**src/rtl/regfile_arbiter.sv**
```systemverilog
// Two-port arbiter in front of a single-access register file: pipeline (A) has
// priority, debug (B) is promoted after MAXWAIT consecutive denied cycles.
module regfile_arbiter #(
    parameter int DATAWIDTH = 32,
    parameter int MAXWAIT   = 4
) (
    input  logic                 i_clk,
    input  logic                 i_rst_n,
    input  logic                 i_a_req,
    input  logic                 i_a_we,
    input  logic [4:0]           i_a_raddr1,
    input  logic [4:0]           i_a_raddr2,
    input  logic [4:0]           i_a_waddr,
    input  logic [DATAWIDTH-1:0] i_a_wdata,
    input  logic                 i_b_req,
    input  logic                 i_b_we,
    input  logic [4:0]           i_b_raddr1,
    input  logic [4:0]           i_b_raddr2,
    input  logic [4:0]           i_b_waddr,
    input  logic [DATAWIDTH-1:0] i_b_wdata,
    output logic                 o_a_gnt,
    output logic                 o_b_gnt,
    output logic                 o_a_rvalid,
    output logic                 o_b_rvalid,
    output logic [DATAWIDTH-1:0] o_rdata1,
    output logic [DATAWIDTH-1:0] o_rdata2,
    output logic [4:0]           o_rf_readReg1,
    output logic [4:0]           o_rf_readReg2,
    output logic [4:0]           o_rf_writeReg,
    output logic [DATAWIDTH-1:0] o_rf_writeData,
    output logic                 o_rf_write,
    input  logic [DATAWIDTH-1:0] i_rf_readData1,
    input  logic [DATAWIDTH-1:0] i_rf_readData2
);

    localparam logic [3:0] W_MAX = 4'(MAXWAIT);

    typedef enum logic [1:0] {OWN_NONE, OWN_A, OWN_B} owner_t;

    owner_t         r_owner;
    logic [3:0]     r_wait_cnt;
    logic           r_z1;
    logic           r_z2;

    logic                 w_b_pri;
    logic                 w_a_gnt;
    logic                 w_b_gnt;
    logic                 w_we;
    logic [4:0]           w_raddr1;
    logic [4:0]           w_raddr2;
    logic [4:0]           w_waddr;
    logic [DATAWIDTH-1:0] w_wdata;
    logic                 w_live;

    // B outranks A only once it has been starved for the full MAXWAIT window.
    assign w_b_pri = (r_wait_cnt == W_MAX);
    assign w_a_gnt = i_rst_n && i_a_req && !(i_b_req && w_b_pri);
    assign w_b_gnt = i_rst_n && i_b_req && (!i_a_req || w_b_pri);

    always_comb begin
        w_we     = 1'b0;
        w_raddr1 = '0;
        w_raddr2 = '0;
        w_waddr  = '0;
        w_wdata  = '0;
        if (w_a_gnt) begin
            w_we     = i_a_we;
            w_raddr1 = i_a_raddr1;
            w_raddr2 = i_a_raddr2;
            w_waddr  = i_a_waddr;
            w_wdata  = i_a_wdata;
        end else if (w_b_gnt) begin
            w_we     = i_b_we;
            w_raddr1 = i_b_raddr1;
            w_raddr2 = i_b_raddr2;
            w_waddr  = i_b_waddr;
            w_wdata  = i_b_wdata;
        end
    end

    assign o_a_gnt        = w_a_gnt;
    assign o_b_gnt        = w_b_gnt;
    assign o_rf_readReg1  = w_raddr1;
    assign o_rf_readReg2  = w_raddr2;
    assign o_rf_writeReg  = w_waddr;
    assign o_rf_writeData = w_wdata;
    // x0 is hardwired: the grant still completes as a read, the write is dropped.
    assign o_rf_write     = w_we && (w_waddr != 5'd0);

    always_ff @(posedge i_clk) begin
        if (!i_rst_n) begin
            r_wait_cnt <= '0;
            r_owner    <= OWN_NONE;
            r_z1       <= 1'b0;
            r_z2       <= 1'b0;
        end else begin
            if (i_b_req && !w_b_gnt)
                r_wait_cnt <= w_b_pri ? r_wait_cnt : r_wait_cnt + 4'd1;
            else
                r_wait_cnt <= '0;

            if (w_a_gnt)      r_owner <= OWN_A;
            else if (w_b_gnt) r_owner <= OWN_B;
            else              r_owner <= OWN_NONE;

            r_z1 <= (w_a_gnt || w_b_gnt) && (w_raddr1 == 5'd0);
            r_z2 <= (w_a_gnt || w_b_gnt) && (w_raddr2 == 5'd0);
        end
    end

    // Gating with reset kills a response whose issue cycle preceded reset assertion.
    assign w_live     = i_rst_n && (r_owner != OWN_NONE);
    assign o_a_rvalid = i_rst_n && (r_owner == OWN_A);
    assign o_b_rvalid = i_rst_n && (r_owner == OWN_B);
    assign o_rdata1   = (w_live && !r_z1) ? i_rf_readData1 : '0;
    assign o_rdata2   = (w_live && !r_z2) ? i_rf_readData2 : '0;

endmodule

```
**config.mk**
```make
export PLATFORM = asap7
export DESIGN_NAME = regfile_arbiter
export DESIGN_NICKNAME = d
export VERILOG_FILES = /design/src/rtl/regfile_arbiter.sv
export SDC_FILE = /design/constraint.sdc
export NUM_CORES = 1
export LEC_CHECK = 0
export ABC_CLOCK_PERIOD_IN_PS = 290
export CORE_MARGIN = 1.2
export CORE_UTILIZATION = 30
export CORNER = TC
export DETAILED_ROUTE_END_ITERATION = 8
export DONT_BUFFER_PORTS = 1
export GPL_TIMING_DRIVEN = 0
export PLACE_DENSITY_LB_ADDON = 0.05
export SETUP_SLACK_MARGIN = 10.0
export SYNTH_ARGS = -nofsm -noshare
export SYNTH_HDL_FRONTEND = slang
export SYNTH_SLANG_ARGS = --single-unit
```
**constraint.sdc**
```tcl
# times in ps, capacitances in fF
create_clock -name i_clk -period 290 [get_ports i_clk]
set_input_delay 29 -clock i_clk [delete_from_list [all_inputs] [get_ports i_clk]]
set_output_delay 29 -clock i_clk [all_outputs]
set_load 5 [all_outputs]
```
# == Yosys cells after proc, flatten, opt, wreduce, memory -nomap -nowiden ==
# Cells that the tools add are included.
# word_totals
wordCells,51
ff_bits,8
in_bits,164
output_inout_bits,116
# op_classes
add_sub_neg,1
n_eq_ne,3
n_reduce_logical,27
mux,14
bitwise,1
# op_table
operator,n
$mux W32,4
$mux W5,6
$logic_and A1 B1 Y1,14
$logic_not A5 Y1,2
$logic_not A1 Y1,5
$reduce_bool A5 Y1,1
$add A4 B1 Y4 const B,1
$eq A4 B3 Y1 const B,1
$mux W1,3
$eq A2 B1 Y1 const B,1
$eq A2 B2 Y1 const B,1
$logic_or A1 B1 Y1,2
$mux W2,1
$reduce_and A2 Y1,1
$reduce_bool A2 Y1,1
$reduce_or A2 Y1,1
$not A1 Y1,1

# == Longest topological paths before layout ==
# Gate-level depths: netlist of run 1.
# depth
depth_word,7
depth_mapped,7
depth_no_buf,5

# == Worst setup path before layout of run 1 ==
# Ideal clock, no wire load.
# synth_path
kind,flip-flop to output port
start,register r_wait_cnt[0]
end,output port o_rf_write
n_path_buf,2
path_slack_ps,-15.3
arrival_time_ps,276.3
required_time_ps,261.0
path_stages_with_launch,8
cell_sequence,DFFHQNx1 > INVx2 > OR5x1 > BUFx6f > AO33x2 > BUFx6f > AO221x1 > OA31x2
# synth_between
elab_chain_cells,7
word_cells_on_any_way,12
cone_classes,1 x eq/ne; 4 x mux; 7 x reduce/logical
# synth_lines
item,line_no,source
from (decl),41,logic [3:0] r_wait_cnt;
from (signal assigned),98,r_wait_cnt <= w_b_pri ? r_wait_cnt : r_wait_cnt + 4'd1;
$eq A4 B3 Y1 *,56,assign w_b_pri = (r_wait_cnt == W_MAX);
$logic_or A1 B1 Y1 or $logic_and A1 B1 Y1 (tied branches),"58, 57",
$logic_and A1 B1 Y1 or $logic_not A1 Y1 (tied branches),"58, 57",
$mux W5 or $logic_and A1 B1 Y1 (tied branches),"72, 57",
$mux W5 *,66,if (w_a_gnt) begin
net o_rf_writeReg[0],29,"output logic [4:0] o_rf_writeReg,"
$reduce_bool A5 Y1 *,88,assign o_rf_write = w_we && (w_waddr != 5'd0);
$logic_and A1 B1 Y1 *,88,
to (decl),31,"output logic o_rf_write,"
# The timed path passes the listed nets; every way through them passes the cells marked *.

# == Final worst setup path of run 1 ==
# Ends and elaborated chain as after synthesis.

==> results of run 1 <==
## stage by stage
step	TNS (ps)	std cells	worst slack (ps)
finish	-1464	285	-48.39
global route	-1963	285	-58.22
CTS	-1313	283	-48.69
detailed placement	-193.8	261	-24.58
global placement	-72.32	261	-24.47
floorplan	-15.27	201	-15.27
## cell type report
type	instances	area [um^2]	area share, %
well taps	60	1.750	6.383
clock buffers	3	0.2187	0.7979
inverters	13	0.6561	2.394
repair buffers	20	2.129	7.766
plain buffers	30	3.266	11.91
flip-flops and latches	8	2.333	8.511
multi-input cells	151	17.06	62.23
## worst paths after layout
check	end	slack, ps	cells past startpoint
setup / recovery	o_rf_write	-48	7
hold / removal	r_z1	12	2
setup reg to reg	r_z1	-21	10
hold reg to reg	r_wait_cnt[2]	84	3
## state kept, by name (all words and copies together) (netlist names)
signal and cells:
r_wait_cnt 4, r_z2 1, r_z1 1, r_owner 2
## power by group
part	total, mW	switching [mW]	internal (mW)
clock network	0.0206	0.0101	0.0105
logic	0.118	0.0751	0.0424
registers	0.0357	0.00128	0.0344
total	0.174	0.0865	0.0874
## logic make-up after synthesis
group / after synthesis / share of synthesized area, %
flip-flops: 8 / 11.05
XOR/XNOR: 2 / 1.519
buffers and inverters: 43 / 14.02
AO/OA/AOI/OAI: 58 / 35.43
AND/OR/NAND/NOR: 90 / 37.98
## metal layers
metal | global-route usage (%) | up-vias | routed length (um)
M6 | 0 | 0 | 0
M1 | - | 850 | -
M5 | 7.350 | 0 | 172
M4 | 8.788 | 169 | 242
M3 | 17.62 | 377 | 409
M7 | 0 | - | 0
M2 | 15.17 | 1212 | 255
## placed cells by master, fill, tap and decap left out, drive strengths merged
cell,synthesis,layout
AND3,67,67
INV,13,13
AND4,2,2
AO32,36,36
XOR2,1,1
AOI221,2,2
DFFHQN,8,8
AO31,1,1
XNOR2,1,1
OR5,1,1
AOI22,4,4
OAI21,2,2
OR3,1,1
AO21,1,1
OA21,2,2
AO221,1,1
NOR2,2,2
OA31,1,1
AO33,8,8
AND2,17,18
BUF,30,53
## what timing repair did
item	in CTS	in global routing
pin swaps	24	16
gates resized for setup	72	23
gates cloned	4	1
endpoints found under the setup margin	51	110
setup buffers	15	1
==> metrics, run 1 <==
crit-path max cell delay 58 ps; hold_sp i_b_raddr1[3]; Routed WL 1080 um; cts bufs inserted 3; Synth cell types 25; largest net degree at the start of global routing 11; Leak 27.45 nW; outcome finished with violations; Core Area 67.36 um^2; Final period util 116.7%; via density per instance 9.151; Buf/Inv on CP 3; syn_area_per_cell 0.1050 um^2; die outline height 10.79 um; Power Density 6345 nW/um^2; GRT Residual Overflow 0; vias in the first global route 2459; relative slew slack 83.72%; Worst path top cell family by delay compound AO/OA/AOI/OAI gates; Port Buffers 0; FF+latch count, synth 8; RSZ-0062 raised after global routing yes; Post-Syn Area 21.11 um^2; worst setup margin -48.39 ps; number of DRC markers in iteration 0 62; H-tree depth 1; CP arrival 309 ps; crit path kind reg2out; Worst EP required 261 ps; worst slew pin tran 52.09 ps; Achievable Freq 2.955 GHz; most frequent cells after synthesis AND3x1, AO32x1, BUFx2; Filler Cells Inserted 349; Cell Chain, Critical Path INVx2, OR5x1, BUFx6f, AO33x2, BUFx6f, AO221x1, OA31x2; TritonCTS clock tree done; final instance area 27.41 um^2; die width 10.79 um; drt first pass iters 4; Diodes inserted 0; Final Hold Fails 0; DRT antenna net count 0; GRT Total Usage 9.797%; total number of vias 2608; Yosys warnings 1; row count 30; MaxCap Viol Count 0; top cells by area, synth AND3x1, AO32x1, DFFHQNx1, BUFx2, AND2x2; global-route wire length before repair 1423 um; GPL Wtd Cong 0.5975; critical path startpoint r_wait_cnt[0]; top-area cell type share of the netlist area 27.76%; top-count cell post-synth AND3x1; total die area 116.4 um^2; Layout area overhead 29.83%; failing checks setup timing; CP Launch Type flop; total chip power 0.1739 mW; Initial Utilization 31.34%; clock slew at reported path FFs 14 ps; cell taking the most area after synthesis AND3x1; clk sinks 8; Slowest-stage cell, CP DFFHQNx1; Synth Flop Type DFFHQNx1; max-slew violations 0; wire per inst 3.789 um; sequential cell area fraction in the yosys report 11.05%; final core occ 40.69%; cell mode on critical path BUFx6f; Post-DP Area 22.92 um^2; ratio of cells with drive above 1 in the final layout 61.33%; crit-path max FO 3; Worst-Skew Late Latency 37 ps; Post-route DRC 0; WHS 11.57 ps; FF-to-FF Start r_wait_cnt[0]; # nets final 391; Mapped Cells 201; Worst VDD drop 1.068 mV; clock buffer depth 2; CP endpoint kind primary output; syn nets 365; Ports 280; FFs w/ async S/R, synth 0%; setup violators final 48; clock skew 1.744 ps; # hold bufs at CTS 0; fin crit period 338.4 ps; hpwl dp 903.7 um; HP Class in2reg; Root Buffer BUFx2
(Power assumes the default switching activity.)
==> inputs of run 2 (changes only) <==
--- a/config.mk
+++ b/config.mk
@@ -9,10 +9,12 @@
 export CORE_MARGIN = 1.2
 export CORE_UTILIZATION = 30
 export CORNER = TC
+export CTS_CLUSTER_SIZE = 28
 export DETAILED_ROUTE_END_ITERATION = 8
 export DONT_BUFFER_PORTS = 1
 export GPL_TIMING_DRIVEN = 0
 export PLACE_DENSITY_LB_ADDON = 0.05
+export RECOVER_POWER = 100
 export SETUP_SLACK_MARGIN = 10.0
 export SYNTH_ARGS = -nofsm -noshare
 export SYNTH_HDL_FRONTEND = slang
==> run 2 against run 1 <==
The run still ends with setup timing unresolved. Cell count unchanged. Design area down 0.74%. Critical path depth unchanged. Fmax about the same. Worst setup slack worse by 0.26 ps. Largest power group unchanged. Highest routed layer unchanged.
==> metrics, run 2 (same netlist as run 1, synthesis figures left out) <==
Port Buffers 0; fin crit period 338.7 ps; Routed M2 length 255 um; worst setup margin -48.65 ps; GRT Residual Overflow 0; FF-to-FF Start r_wait_cnt[0]; worst slew pin tran 52.10 ps; total chip power 0.1729 mW; clock buffer depth 2; Power Density 6354 nW/um^2; Final period util 116.8%; Ports 280; H-tree depth 1; via density per instance 9.070; Crit. path cell count 7; Final Hold Fails 0; die outline height 10.79 um; cts bufs inserted 3; vias in the first global route 2459; failing checks setup timing; final core occ 40.39%; Leak 26.85 nW; Cell Chain, Critical Path INVx2, OR5x1, BUFx6f, AO33x2, BUFx6f, AO221x1, OA31x2; crit path kind reg2out; total die area 116.4 um^2; CP Launch Type flop; max-slew violations 0; final cell count without fillers 285; hpwl dp 903.7 um; DRT antenna net count 0; critical path startpoint r_wait_cnt[0]; global-route wire length before repair 1423 um; GPL Wtd Cong 0.5975; routed length on M3 413 um; MaxCap Viol Count 0; number of DRC markers in iteration 0 63; CP endpoint kind primary output; relative slew slack 83.72%; Filler Cells Inserted 360; largest net degree at the start of global routing 11; Routed WL 1080 um; register-to-register setup slack -21 ps; largest register by flop count r_wait_cnt; # hold bufs at CTS 0; Worst EP required 261 ps; HP Class in2reg; Setup TNS -1649 ps; most frequent cells in the layout AND3x1, AO32x2, BUFx2, BUFx3, AND2x2; Achievable Freq 2.953 GHz; Core Area 67.36 um^2; Top Registers r_wait_cnt (4), r_owner (2); ratio of cells with drive above 1 in the final layout 59.56%; Post-route DRC 0; drt first pass iters 2; GRT Total Usage 9.797%; outcome finished with violations; crit-path max cell delay 58 ps; crit path to o_rf_write; Slowest-stage cell, CP DFFHQNx1; clock slew at reported path FFs 15 ps; row count 30; wire per inst 3.789 um; clk sinks 8; setup violators final 48; crit-path max FO 3; Root Buffer BUFx2; Buf/Inv on CP 3; cell mode on critical path BUFx6f; Worst VDD drop 1.066 mV; total number of vias 2585; # nets final 391; leading cell type in the layout, fill and taps excluded AND3x1; Layout area overhead 28.87%; clock skew 1.682 ps; RSZ-0062 raised after global routing yes; Diodes inserted 0; max reg flops 4; Worst-Skew Late Latency 37 ps; placed insts 261; Worst path top cell family by delay compound AO/OA/AOI/OAI gates; RR Endpoint r_z1; Initial Utilization 31.34%; WL M4 243 um; TritonCTS clock tree done; die width 10.79 um; CP arrival 310 ps; Reg2Reg Depth 10
[run 2: cell count changes in the layout (fill, tap and decap cells not counted)]
cell | before | now
BUFx2 | 15 | 23
BUFx4f | 3 | 2
AND3x2 | 12 | 8
BUFx3 | 24 | 17
AND3x1 | 55 | 59
[run 2: worst min-delay path by stage]
| stage | from | endpoint | slack (ps) | depth (start not counted) |
|---|---|---|---|---|
| detailed placement | i_a_raddr1[0] | r_z1 | 45 | 2 |
| global placement | i_a_raddr1[0] | r_z1 | 45 | 2 |
| floorplan | i_a_raddr1[0] | r_z1 | 42 | 2 |
| CTS | i_b_raddr1[3] | r_z1 | 10 | 2 |
| global route | i_b_raddr2[3] | r_z2 | 10 | 2 |
| finish | i_b_raddr1[3] | r_z1 | 11 | 2 |
[run 2: metal layers]
metal	global-route usage [%]	part of all wire, %	up-vias
M4	8.788	23	170
M1	-	-	850
M5	7.350	16	0
M6	0	0	0
M3	17.62	38	371
M2	15.17	24	1194
M7	0	0	-
[run 2: final cells by class]
type                    count  area, um^2  share of cell area (%)
inverters                  13      0.6561                   2.412
well taps                  60       1.750                   6.431
flip-flops and latches      8       2.333                   8.574
clock buffers               3      0.2187                  0.8039
repair buffers             20       2.114                   7.771
plain buffers              30       3.135                   11.52
multi-input cells         151       17.00                   62.49
[run 2: per-stage QoR]
step,worst slack (ps),instance area [um^2],hold WS [ps]
floorplan,-15.27,21.17,41.56
global placement,-24.47,22.92,44.86
detailed placement,-24.58,22.92,45.11
CTS,-48.69,26.74,10.21
global route,-58.22,27.21,9.965
finish,-48.65,27.21,11.08
[run 2: worst register-to-register path, stage by stage (launching register included)]
cell and delay, ps:
DFFHQNx1 58, INVx2 11, OR5x1 51, BUFx6f 21, BUFx4f 20, AND2x6 32, BUFx12f 23, AOI22x1 18
BUFx3 22, BUFx3 15, AND4x1 28
[run 2: repair_timing]
action                     CTS  global route
resized for setup           72            23
setup buffers               15             1
cloned                       4             1
hold endpoints to repair     0             0
setup endpoints to repair   51           110
pin swaps                   24            16
[run 2: report_power, final]
part           internal (mW)  switching [mW]  leakage (nW)
Clock                 0.0105          0.0101         0.205
Combinational         0.0415          0.0750          24.9
Sequential            0.0344         0.00129          1.78
Total                 0.0865          0.0864          26.9
